<file path="config.mk">
export PLATFORM = ihp-sg13g2
export DESIGN_NAME = l1_pmem_arbiter_flat
export DESIGN_NICKNAME = d
export VERILOG_FILES = /design/src/rtl/cache_pkg.sv /design/src/rtl/l1_pmem_arbiter_if.sv /design/src/rtl/l1_pmem_arbiter_reg.sv /design/src/rtl/l1_pmem_arbiter.sv /design/src/flat_wrapper.sv
export SDC_FILE = /design/constraint.sdc
export NUM_CORES = 1
export LEC_CHECK = 0
export BUFFER_PORTS_ARGS = -buffer_cell sg13g2_buf_2
export CAP_MARGIN = 25
export CORE_AREA = 25 25 534 537
export CTS_BUF_LIST = sg13g2_buf_16
export DETAILED_ROUTE_END_ITERATION = 12
export DIE_AREA = 0 0 559 562
export MAX_ROUTING_LAYER = Metal4
export SYNTH_ARGS = -nofsm -noshare
export SYNTH_HDL_FRONTEND = slang
export SYNTH_SLANG_ARGS = --single-unit
</file>
<file path="constraint.sdc">
create_clock -name clk -period 1.25 [get_ports clk]
set_input_delay 0.125 -clock clk [delete_from_list [all_inputs] [get_ports clk]]
set_output_delay 0.125 -clock clk [all_outputs]
set_load 0.005 [all_outputs]
</file>
<file path="src/rtl/cache_pkg.sv">
// Shared types and constants for the L1 line-fill arbiter.
//   arb_state_t : arbiter FSM states
//   grant_t     : which L1 side owns the downstream port
//   LINE_W      : cache line width in bits
//   OFFSET_W    : byte-offset bits within a line (line addresses have these LSBs zero)
package cache_pkg;

  localparam int LINE_W   = 256;
  localparam int OFFSET_W = 5;

  typedef enum logic [2:0] {
    IDLE,
    SERVE_I,
    SERVE_D,
    RESP_I,
    RESP_D
  } arb_state_t;

  typedef enum logic {
    GRANT_I,
    GRANT_D
  } grant_t;

endpackage

</file>
<file path="src/rtl/l1_pmem_arbiter_if.sv">
// Line-fill memory port: one requester (master) and one responder (slave).
//   read / write : request type, held by the master until resp
//   address      : line address
//   wdata        : writeback line
//   rdata        : returned line, valid with resp
//   resp         : one-cycle completion pulse from the slave
interface l1_pmem_arbiter_if #(
  parameter int ADDR_W = 32,
  parameter int LINE_W = 256
);

  logic              read;
  logic              write;
  logic [ADDR_W-1:0] address;
  logic [LINE_W-1:0] wdata;
  logic [LINE_W-1:0] rdata;
  logic              resp;

  modport master (
    output read,
    output write,
    output address,
    output wdata,
    input  rdata,
    input  resp
  );

  modport slave (
    input  read,
    input  write,
    input  address,
    input  wdata,
    output rdata,
    output resp
  );

endinterface

</file>
<file path="src/rtl/l1_pmem_arbiter_reg.sv">
// Parameterised load-enable register with async active-low clear.
//   clk, rst_n : clock and async reset (clears q to zero)
//   en         : load d into q at the rising edge
//   d, q       : W-bit data in / held value out
module l1_pmem_arbiter_reg #(
  parameter int W = 256
) (
  input  logic         clk,
  input  logic         rst_n,
  input  logic         en,
  input  logic [W-1:0] d,
  output logic [W-1:0] q
);

  always_ff @(posedge clk or negedge rst_n) begin
    if (!rst_n) begin
      q <= '0;
    end else if (en) begin
      q <= d;
    end
  end

endmodule

</file>
<file path="src/rtl/l1_pmem_arbiter.sv">
// Arbiter between the L1I (read-only) and L1D (read/write) line-fill ports and
// a single downstream L2 port. One downstream transaction at a time; ties are
// broken round-robin. Every downstream output is registered.
//   clk, rst_n : clock, async active-low reset
//   i_bus      : L1I port (slave side; write/wdata are ignored)
//   d_bus      : L1D port (slave side)
//   l2_bus     : downstream port (master side)
//
// state   | meaning
// --------+---------------------------------------------------------------
// IDLE    | no transaction; arbitrate between pending I and D requests
// SERVE_I | L1I read outstanding downstream, waiting for l2 resp
// SERVE_D | L1D read or writeback outstanding downstream
// RESP_I  | one-cycle resp pulse to L1I; line already in i rdata register
// RESP_D  | one-cycle resp pulse to L1D; rdata updated only for reads
module l1_pmem_arbiter #(
  parameter int ADDR_W = 32,
  parameter int LINE_W = cache_pkg::LINE_W
) (
  input  logic                     clk,
  input  logic                     rst_n,
  l1_pmem_arbiter_if.slave         i_bus,
  l1_pmem_arbiter_if.slave         d_bus,
  l1_pmem_arbiter_if.master        l2_bus
);

  import cache_pkg::*;

  arb_state_t        state_q, state_d;
  grant_t            last_q, last_d;
  logic              rd_q, rd_d;
  logic              wr_q, wr_d;
  logic [ADDR_W-1:0] addr_q, addr_d;
  logic [LINE_W-1:0] wdata_q, wdata_d;
  logic              ld_i, ld_d;
  logic              req_i, req_d, pick_i;

  // The L1I port never writes.
  logic unused_i_side;
  assign unused_i_side = ^{i_bus.write, i_bus.wdata};

  assign req_i  = i_bus.read;
  assign req_d  = d_bus.read | d_bus.write;
  // I wins when it is the only requester or when D had the previous grant.
  assign pick_i = req_i && (!req_d || (last_q == GRANT_D));

  always_ff @(posedge clk or negedge rst_n) begin
    if (!rst_n) begin
      state_q <= IDLE;
      last_q  <= GRANT_D;
      rd_q    <= 1'b0;
      wr_q    <= 1'b0;
      addr_q  <= '0;
      wdata_q <= '0;
    end else begin
      state_q <= state_d;
      last_q  <= last_d;
      rd_q    <= rd_d;
      wr_q    <= wr_d;
      addr_q  <= addr_d;
      wdata_q <= wdata_d;
    end
  end

  always_comb begin
    state_d = state_q;
    last_d  = last_q;
    rd_d    = rd_q;
    wr_d    = wr_q;
    addr_d  = addr_q;
    wdata_d = wdata_q;
    ld_i    = 1'b0;
    ld_d    = 1'b0;
    case (state_q)
      IDLE: begin
        if (pick_i) begin
          state_d = SERVE_I;
          last_d  = GRANT_I;
          rd_d    = 1'b1;
          wr_d    = 1'b0;
          addr_d  = i_bus.address;
        end else if (req_d) begin
          // read+write together is illegal; the write takes priority
          state_d = SERVE_D;
          last_d  = GRANT_D;
          rd_d    = ~d_bus.write;
          wr_d    = d_bus.write;
          addr_d  = d_bus.address;
          wdata_d = d_bus.wdata;
        end
      end
      SERVE_I: begin
        if (l2_bus.resp) begin
          state_d = RESP_I;
          rd_d    = 1'b0;
          ld_i    = 1'b1;
        end
      end
      SERVE_D: begin
        if (l2_bus.resp) begin
          state_d = RESP_D;
          ld_d    = rd_q;     // writebacks leave d rdata untouched
          rd_d    = 1'b0;
          wr_d    = 1'b0;
        end
      end
      RESP_I, RESP_D: begin
        state_d = IDLE;
      end
      default: begin
        state_d = IDLE;
      end
    endcase
  end

  l1_pmem_arbiter_reg #(.W(LINE_W)) u_i_rdata (
    .clk   (clk),
    .rst_n (rst_n),
    .en    (ld_i),
    .d     (l2_bus.rdata),
    .q     (i_bus.rdata)
  );

  l1_pmem_arbiter_reg #(.W(LINE_W)) u_d_rdata (
    .clk   (clk),
    .rst_n (rst_n),
    .en    (ld_d),
    .d     (l2_bus.rdata),
    .q     (d_bus.rdata)
  );

  assign i_bus.resp     = (state_q == RESP_I);
  assign d_bus.resp     = (state_q == RESP_D);
  assign l2_bus.read    = rd_q;
  assign l2_bus.write   = wr_q;
  assign l2_bus.address = addr_q;
  assign l2_bus.wdata   = wdata_q;

endmodule

</file>
<file path="src/flat_wrapper.sv">
// flat-port wrapper written by rule: the top's interface ports become plain ports
module l1_pmem_arbiter_flat import cache_pkg::*;
#(
  parameter int ADDR_W = 32,
  parameter int LINE_W = cache_pkg::LINE_W
)
  (clk, rst_n, i_bus_read, i_bus_write, i_bus_address, i_bus_wdata, i_bus_rdata, i_bus_resp, d_bus_read, d_bus_write, d_bus_address, d_bus_wdata, d_bus_rdata, d_bus_resp, l2_bus_read, l2_bus_write, l2_bus_address, l2_bus_wdata, l2_bus_rdata, l2_bus_resp);
  l1_pmem_arbiter_if #(.ADDR_W(ADDR_W), .LINE_W(LINE_W)) i_bus_i ();
  l1_pmem_arbiter_if #(.ADDR_W(ADDR_W), .LINE_W(LINE_W)) d_bus_i ();
  l1_pmem_arbiter_if #(.ADDR_W(ADDR_W), .LINE_W(LINE_W)) l2_bus_i ();
  input  logic clk;
  input  logic rst_n;
  input wire logic [$bits(i_bus_i.read)-1:0] i_bus_read;
  input wire logic [$bits(i_bus_i.write)-1:0] i_bus_write;
  input wire logic [$bits(i_bus_i.address)-1:0] i_bus_address;
  input wire logic [$bits(i_bus_i.wdata)-1:0] i_bus_wdata;
  output wire logic [$bits(i_bus_i.rdata)-1:0] i_bus_rdata;
  output wire logic [$bits(i_bus_i.resp)-1:0] i_bus_resp;
  input wire logic [$bits(d_bus_i.read)-1:0] d_bus_read;
  input wire logic [$bits(d_bus_i.write)-1:0] d_bus_write;
  input wire logic [$bits(d_bus_i.address)-1:0] d_bus_address;
  input wire logic [$bits(d_bus_i.wdata)-1:0] d_bus_wdata;
  output wire logic [$bits(d_bus_i.rdata)-1:0] d_bus_rdata;
  output wire logic [$bits(d_bus_i.resp)-1:0] d_bus_resp;
  output wire logic [$bits(l2_bus_i.read)-1:0] l2_bus_read;
  output wire logic [$bits(l2_bus_i.write)-1:0] l2_bus_write;
  output wire logic [$bits(l2_bus_i.address)-1:0] l2_bus_address;
  output wire logic [$bits(l2_bus_i.wdata)-1:0] l2_bus_wdata;
  input wire logic [$bits(l2_bus_i.rdata)-1:0] l2_bus_rdata;
  input wire logic [$bits(l2_bus_i.resp)-1:0] l2_bus_resp;
  assign i_bus_i.read = i_bus_read;
  assign i_bus_i.write = i_bus_write;
  assign i_bus_i.address = i_bus_address;
  assign i_bus_i.wdata = i_bus_wdata;
  assign i_bus_rdata = i_bus_i.rdata;
  assign i_bus_resp = i_bus_i.resp;
  assign d_bus_i.read = d_bus_read;
  assign d_bus_i.write = d_bus_write;
  assign d_bus_i.address = d_bus_address;
  assign d_bus_i.wdata = d_bus_wdata;
  assign d_bus_rdata = d_bus_i.rdata;
  assign d_bus_resp = d_bus_i.resp;
  assign l2_bus_read = l2_bus_i.read;
  assign l2_bus_write = l2_bus_i.write;
  assign l2_bus_address = l2_bus_i.address;
  assign l2_bus_wdata = l2_bus_i.wdata;
  assign l2_bus_i.rdata = l2_bus_rdata;
  assign l2_bus_i.resp = l2_bus_resp;
  l1_pmem_arbiter #(.ADDR_W(ADDR_W), .LINE_W(LINE_W)) u_core (.clk(clk), .rst_n(rst_n), .i_bus(i_bus_i), .d_bus(d_bus_i), .l2_bus(l2_bus_i));
endmodule
</file>
Word level (Yosys, flattened, before mapping)
Cells that the tools add are included.

Register bits: 806. Bits of input ports: 839. Output and inout bits: 804. Word-level logic and storage cells: 52.

Equal/unequal tests: 8. Mux-type cells: 20. Bitwise gates (word level): 3. Reduce and logical (&&, ||, !) cells: 13.

Operator list (count): 32-bit 2-to-1 mux (2); 3-bit 2-to-1 mux (4); 3-bit AND reduction (4); 1-bit 2-to-1 mux (11); 3-bit one-hot mux with 3 select lines (1); 3-bit by 2-bit equality test with 1-bit output, second input constant (2); 2-bit nonzero test (3); 2-bit inequality test, second input constant (2); 1-bit one-hot mux with 2 select lines (2); 3-bit by 1-bit equality test with 1-bit output, second input constant (1); 3-bit equality test, second input constant (1); 3-bit zero test (1); 3-bit by 1-bit inequality test with 1-bit output, second input constant (1); 2-bit by 1-bit inequality test with 1-bit output, second input constant (1); 1-bit inverter (2); 2-bit AND reduction (1); 2-bit OR reduction (1); 1-bit logical AND (1); 1-bit zero test (1); 1-bit logical OR (1); 1-bit bitwise OR (1).

Longest topological paths before layout
Gate-level depths: netlist (run 1).

Word-level depth: 6. Mapped depth: 9. Gate-level depth less buffers: 4.

Modules after synthesis
Synthesis (run 1) repeated with hierarchy kept, for this count alone.

Cells, all modules: 1839. Area, all modules: 58787.2 um^2.

Modules (own cells, without submodules): l1_pmem_arbiter_reg (instances 2, cells an instance 541, area an instance 18479.7 um^2, sequential area each 12541.1 um^2); l1_pmem_arbiter (instances 1, cells an instance 757, area an instance 21827.8 um^2, sequential area each 14402.7 um^2).

Worst setup path after synthesis (run 1)
Ideal clock, no wire load.

Path type: reg2reg. From: register u_core.state_q[0]. To: register u_core.wdata_q[100], in the netlist u_core.l2_bus.wdata[100]. Library setup time: 0.118 ns. Arrival: 0.950 ns. Data required time: 1.132 ns. Path slack: 0.182 ns. Cell stages (with the launch flop): 9. Buffers on the path: 4. Period minus slack after synthesis: 1.068 ns. Cell sequence: dfrbpq_1 buf_8 nor3_2 o21ai_1 nand2b_2 buf_8 buf_16 buf_16 mux2_1.

Word-level cells in the longest chain between the ends: 2.

Ends and longest elaborated chain: start, declared (line l1_pmem_arbiter.sv:29) `arb_state_t state_q, state_d;`; start signal, assigned (line l1_pmem_arbiter.sv:56) `state_q <= state_d;`; 3-bit zero test (line l1_pmem_arbiter.sv:74) `case (state_q)`; 3-bit AND reduction (no line); end signal, assigned (line l1_pmem_arbiter.sv:61) `wdata_q <= wdata_d;`; end, declared (line l1_pmem_arbiter.sv:34) `logic [LINE_W-1:0] wdata_q, wdata_d;`.

Every way passes these cells. A chain may end at the register's enable or synchronous reset.

Final worst setup path (run 1)
From: register u_core.state_q[1]. To: register u_core.wdata_q[108], in the netlist u_core.l2_bus.wdata[108].

The elaborated chain is that of the path after synthesis.

==> impl_metrics.yaml, run 1 <==
worst_setup_path:
  end_kind: "flip-flop"
  worstSetupPathType: "reg2reg"
  critPathLaunchType: "flip-flop"
  crit_chain: "buf_1, nor3_2, o21ai_1, nand2b_2, buf_4, buf_16, buf_16, buf_4, buf_16, mux2_1"
  cpPeakStageDelay_ps: 190
  path_common_cell: "buf_16"
  worstPathMaxFanout: 8
  slowest_stage: "dfrbpq_2"
  required_ps: 1510
  cp.arrival_ps: 1520
layout:
  layout-drive-gt1-share: 0.419
  multi_input_area_um2: 15100
  syn_to_final_growth_pct: 56.3
  final_cell_mix: "1465 x buf_2, 804 x dfrbpq_1, 768 x mux2_1"
  post-route-util: 0.345
  final_common_cell: "buf_2"
  regArea_um2: 39500
  fin_nets: 5079
  fill_cells: 15500
timing:
  rsz0062_at_grt: "true"
  hold_violations: 0
  fin_crit_ps: 1260
  setup_viol: 26
  max_freq_mhz: 792
  maxSlewViolCount: 0
  slew-limit-headroom: 0.898
  fin_skew_ps: 14.3
  layout_setup_ws_ps: -13.0
  hold_slack_ps: 157
  worstMarginPinSlew_ps: 255
  period_share: 1.01
  drv_fanout: 1
pwr:
  cellPowerDensity_nw_per_um2: 1270
  finalPower_mw: 114
  p_leak_nw: 11600
  vdd_ir_drop_max_mv: 33.9
synth:
  synth_area_per_cell_um2: 31.0
  synth.distinct_cells: 23
  ys_seq_area_frac: 0.689
  synth_comb_area_leader: "multiplexers"
  synth_xor_area_frac: 0
  synthSimpleGateAreaFrac: 0.00763
  ys_ff_latch: 806
  synth-main-ff-cell: "dfrbpq_1"
  synthCells: 1847
  synthMuxAreaShare: 0.243
  yosys_warnings: 1
  mappedNetlistArea_um2: 57300
  synth-compound-area-share: 0.0130
  syn-num-nets: 2686
clock_network:
  clk_pin_slew_worst_paths_ps: 30
  cts_tree: "done"
  cts_root_buffer: "buf_16"
  cts-buffers-inserted: 118
  cts.sinks: 806
  worstSkewPairLatency_ps: 380
  cts_htree_levels: 4
  clockBufferDepth: 3
floorplanning:
  dieArea_um2: 314000
  initial_core_util: 0.221
  nWellTaps: 0
  pin_count: 1643
  dieWidth_um: 559
  core_area_um2: 259000
  fp-row-count: 135
  die_y_um: 562
placement:
  dp_hpwl_um: 203000
  place_congestion: 0.922
  portBuffers: 1385
grt:
  grt_remaining_overflow: 0
  track_usage: 0.132
  grt_pass1_wl_um: 315000
  grt_pass1_vias: 27800
  grt_start_max_net_pins: 17
  antenna_found_initial: 59
detailed_routing:
  drt-initial-drc-count: 2172
  ant_nets: 0
  finalWirelength_um: 244000
  avgRoutedWirePerCell_um: 56.8
  vias_per_cell: 6.17
  first_pass_iters: 5
  drc: 0
  vias: 26500
outcome:
  violations: "max-fanout violations, negative setup slack"
  outcome: "finished, violations left"
job:
  max_cap_violations: 0
worst_hold_path:
  min_path_type: "in2reg"
[metrics by stage]
step           setup WS (ps)  std cells  instance area [µm²]  setup TNS (ps)
4_1_cts                -22.4       4229                87800           -41.1
3_5_place_dp            -275       3511                72200          -14180
6_report               -13.0       4298                89500            -107
3_3_place_gp            -183       3506                72100          -17360
2_1_floorplan            182       1847                57300               0
5_1_grt                -90.6       4295                89500          -11060
[layer usage]
| layer | routed length (µm) | vias to the layer above | global-route usage | share of wire |
|---|---|---|---|---|
| Metal1 | - | 12100 | - | - |
| Metal2 | 124000 | 13400 | 0.231 | 0.51 |
| Metal3 | 108000 | 1069 | 0.152 | 0.44 |
| Metal4 | 12000 | 0 | 0.00915 | 0.049 |
| Metal5 | 0 | - | - | 0 |
[worst max-delay path: cells and delay by family (launching register included)]
| family | cells | cell delay (ps) |
|---|---|---|
| buffers and inverters | 6 | 520 |
| flip-flops | 1 | 190 |
| AND/OR/NAND/NOR | 2 | 230 |
| AO/OA/AOI/OAI | 1 | 60 |
| multiplexers | 1 | 130 |
[final timing paths]
path | from | end | slack, ps | cells past startpoint
min in group asynchronous | rst_n | u_core.u_i_rdata.q[161] | 180 | 3
worst max-delay path | u_core.state_q[1] | u_core.l2_bus.wdata[108] | -10 | 10
max in group asynchronous | rst_n | u_core.u_d_rdata.q[165] | 560 | 5
worst max register to register | u_core.state_q[1] | u_core.l2_bus.wdata[108] | -10 | 10
worst min-delay path | d_bus_write | u_core.l2_bus.write | 160 | 5
worst min register to register | u_core.l2_bus.address[31] | u_core.l2_bus.address[31] | 300 | 2
[layout make-up]
type                    instances  area share
multi-input cells             896       0.169
flip-flops and latches        806       0.441
clock buffers                 129      0.0654
repair buffers               2381       0.319
inverters                      37     0.00231
clock inverters                 1   0.0000811
diodes                         48     0.00292
[Yosys cell counts (2+ instances only)]
library cell	count	area share
a21oi_1	35	0.0055
a22oi_1	33	0.0063
and2_1	2	0.00032
buf_1	5	0.00063
buf_16	23	0.018
buf_2	13	0.0021
buf_4	33	0.0084
buf_8	34	0.014
dfrbpq_1	806	0.69
inv_1	37	0.0035
mux2_1	768	0.24
nand2_1	36	0.0046
nor2_1	4	0.00051
nor3_1	3	0.00048
nor3_2	2	0.00057
o21ai_1	6	0.00095
[power breakdown]
group          internal, mW  switching [mW]
Clock                  15.0            8.01
Sequential             52.7            5.57
Combinational          18.7            13.9
Total                  86.3            27.5
[cell families (layout without fill, tap and decap cells)]
group           after synthesis  in the layout
simple gates                 53             53
other cells                   0             48
flops                       806            806
buf+inv                     145           2548
mux                         768            768
compound gates               75             75
[sequential cells by signal, summed over array words and instances (netlist names)]
signal	flops
u_core.l2_bus.wdata	256
u_core.last_q	1
u_core.l2_bus.write	1
u_core.u_d_rdata.q	256
u_core.u_i_rdata.q	256
u_core.state_q	3
u_core.l2_bus.read	1
u_core.l2_bus.address	32
[what timing repair did]
| item | in CTS | in global routing |
|---|---|---|
| setup endpoints to repair | 238 | 445 |
| hold buffers | 577 | 0 |
| endpoints found under the hold margin | 802 | 0 |
| pin swaps | 3 | 6 |
| resized for setup | 37 | 130 |
| setup buffers | 11 | 25 |
(Power assumes the default switching activity.)
==> run 2, diff against run 1 <==
CORE_AREA = 25 25 532 535   (was 25 25 534 537)
DIE_AREA = 0 0 557 560   (was 0 0 559 562)
clock period = 1.16 ns   (was 1.25 ns; I/O delays follow)
==> run 2 against run 1 <==
Net effect:
- power increased by 9.4%
- largest power group unchanged
- highest routed layer unchanged
- critical path depth increased by 1
- count of clock-buffer cells in the layout unchanged
- non-clock buffer count increased by 10
- setup slack got worse by 190 ps
- register-to-register slack got worse by 110 ps
- routed wire length increased by 2.4%
- sequential cell count unchanged
- the run still ends with max-fanout violations, negative setup slack unresolved
- core utilization increased by 0.97 points
- sequential power increased by 7.7%
- final cell count unchanged
==> impl_metrics.yaml, run 2 (synthesized netlist as in run 1, its figures left out) <==
outcome:
  outcome: "finished, violations left"
  violations: "max-fanout violations, negative setup slack"
detailed_routing:
  vias: 26900
  dr_wl_metal3_um: 110000
  ant_nets: 0
  first_pass_iters: 5
  dr_wl_metal4_um: 12800
  vias_per_cell: 6.26
  finalWirelength_um: 250000
  avgRoutedWirePerCell_um: 58.1
  drc: 0
  drt-initial-drc-count: 2143
  wirelength_metal2_um: 127000
pwr:
  cellPowerDensity_nw_per_um2: 1370
  swShare: 0.244
  p_switching_mw: 30.3
  p_comb_frac: 0.297
  p_leak_nw: 11400
  pwr-share-seq: 0.504
  clock_power_share: 0.199
  finalPower_mw: 124
  vdd_ir_drop_max_mv: 32.5
  cellInternalPower_mw: 94.0
worst_setup_path:
  worstSetupPathType: "in2reg"
  worstPathMaxFanout: 6
  r2r_end: "u_core.u_d_rdata.q[34]"
  required_ps: 1410
  setup.worst_path.start: "l2_bus_resp"
  cpPeakStageDelay_ps: 410
  cp.arrival_ps: 1610
  crit_chain: "dlygate4sd3_1, buf_2, nand2_2, nor3_2, nand2_2, buf_8, buf_16, buf_2, buf_8, buf_1, mux2_1"
  slowest_stage: "dlygate4sd3_1"
  rr_startpoint: "u_core.state_q[2]"
  end_kind: "flip-flop"
  critPathLaunchType: "primary input"
  reg2reg_slack_ps: -120
  reg2reg_depth: 9
clock_network:
  cts_htree_levels: 4
  cts-buffers-inserted: 118
  clk_pin_slew_worst_paths_ps: 20
  clockBufferDepth: 3
  cts_root_buffer: "buf_16"
  worstSkewPairLatency_ps: 380
  cts.sinks: 806
  cts_tree: "done"
placement:
  place_congestion: 0.965
  dp_hpwl_um: 205000
  dp_cells: 3500
  portBuffers: 1385
floorplanning:
  pin_count: 1643
  fp-row-count: 134
  initial_core_util: 0.223
  core_area_um2: 257000
  dieWidth_um: 557
  dieArea_um2: 312000
  die_y_um: 560
  nWellTaps: 0
layout:
  fin_cells: 4298
  final_common_cell: "buf_2"
  final_cell_mix: "1463 x buf_2, 803 x dfrbpq_1, 768 x mux2_1"
  regArea_um2: 39500
  fill_cells: 15100
  fin_nets: 5089
  syn_to_final_growth_pct: 58.9
  multi_input_area_um2: 15200
  layout-drive-gt1-share: 0.427
timing:
  layout_setup_ws_ps: -201
  setup_viol: 499
  fin_skew_ps: 14.6
  rsz0062_at_grt: "true"
  drv_fanout: 1
  finalSetupTns_ps: -38470
  hold_violations: 0
  maxSlewViolCount: 0
  max_freq_mhz: 735
  worstMarginPinSlew_ps: 249
  hold_slack_ps: 189
  period_share: 1.17
  slew-limit-headroom: 0.901
  fin_crit_ps: 1360
grt:
  use_metal2: 0.238
  grt_pass1_wl_um: 319000
  track_usage: 0.136
  grt_pass1_vias: 28000
  antenna_found_initial: 46
  metal3_usage: 0.156
  grt_remaining_overflow: 0
  grt_start_max_net_pins: 17
  grt-busiest-layer: "Metal2"
  use_metal4: 0.00931
worst_hold_path:
  min_path_type: "in2async"
job:
  max_cap_violations: 0
[run 2: cell types whose count changed in the layout (fill, tap and decap cells not counted), moves of 3 or more]
cell / delta
a21oi_1: -3
buf_1: -26
a21oi_2: +3
antennanp: -10
buf_16: +32
buf_8: +21
buf_4: -16
[run 2: worst max path at each step]
stage	to	slack, ps	depth (start not counted)
after floorplan	u_core.l2_bus.wdata[100]	90	8
after global placement	u_core.l2_bus.wdata[147]	-140	8
after detailed placement	u_core.u_d_rdata.q[51]	-150	7
after CTS	i_bus_resp	-100	6
after global routing	u_core.u_d_rdata.q[157]	-230	8
final	u_core.u_d_rdata.q[34]	-200	11
[run 2: critical path: cells and delay by family]
family,cells,cell delay [ps]
multiplexers,1,150
buffers and inverters,7,990
AND/OR/NAND/NOR,3,330
[run 2: per-stage QoR]
step / cell area (µm²) / util / setup slack [ps]
after floorplan: 57300 / - / 91.6
after global placement: 71900 / 0.280 / -135
after detailed placement: 72000 / 0.281 / -146
after CTS: 89300 / 0.348 / -96.9
after global routing: 91000 / 0.355 / -228
final: 91000 / 0.355 / -201
[run 2: timing repair]
action                                 in CTS  in global routing
setup buffers                              37                 26
gates resized for setup                   156                133
gates cloned                                0                  0
endpoints found under the hold margin     802                  0
hold buffers                              578                  0
setup endpoints to repair                 691                667
pin swaps                                   6                  8
[run 2: power by group through the flow]
| stage | logic (mW) | registers (mW) | clock network, mW |
|---|---|---|---|
| floorplan | 13.1 | 60.9 | 0 |
| global placement | 31.9 | 62.4 | 0 |
| detailed placement | 32.0 | 62.5 | 0 |
| CTS | 35.5 | 62.4 | 24.7 |
| global route | 39.0 | 63.7 | 25.8 |
| finish | 36.9 | 62.7 | 24.7 |
[run 2: layout make-up]
class | instances | area share
diodes | 38 | 0.00227
flip-flops and latches | 806 | 0.434
clock buffers | 129 | 0.0643
inverters | 37 | 0.00227
multi-input cells | 896 | 0.167
repair buffers | 2391 | 0.331
clock inverters | 1 | 0.0000797
[run 2: metal layers]
layer / part of all wire / up-vias
Metal1: - / 12100
Metal2: 0.51 / 13700
Metal3: 0.44 / 1150
Metal4: 0.051 / 0
Metal5: 0 / -
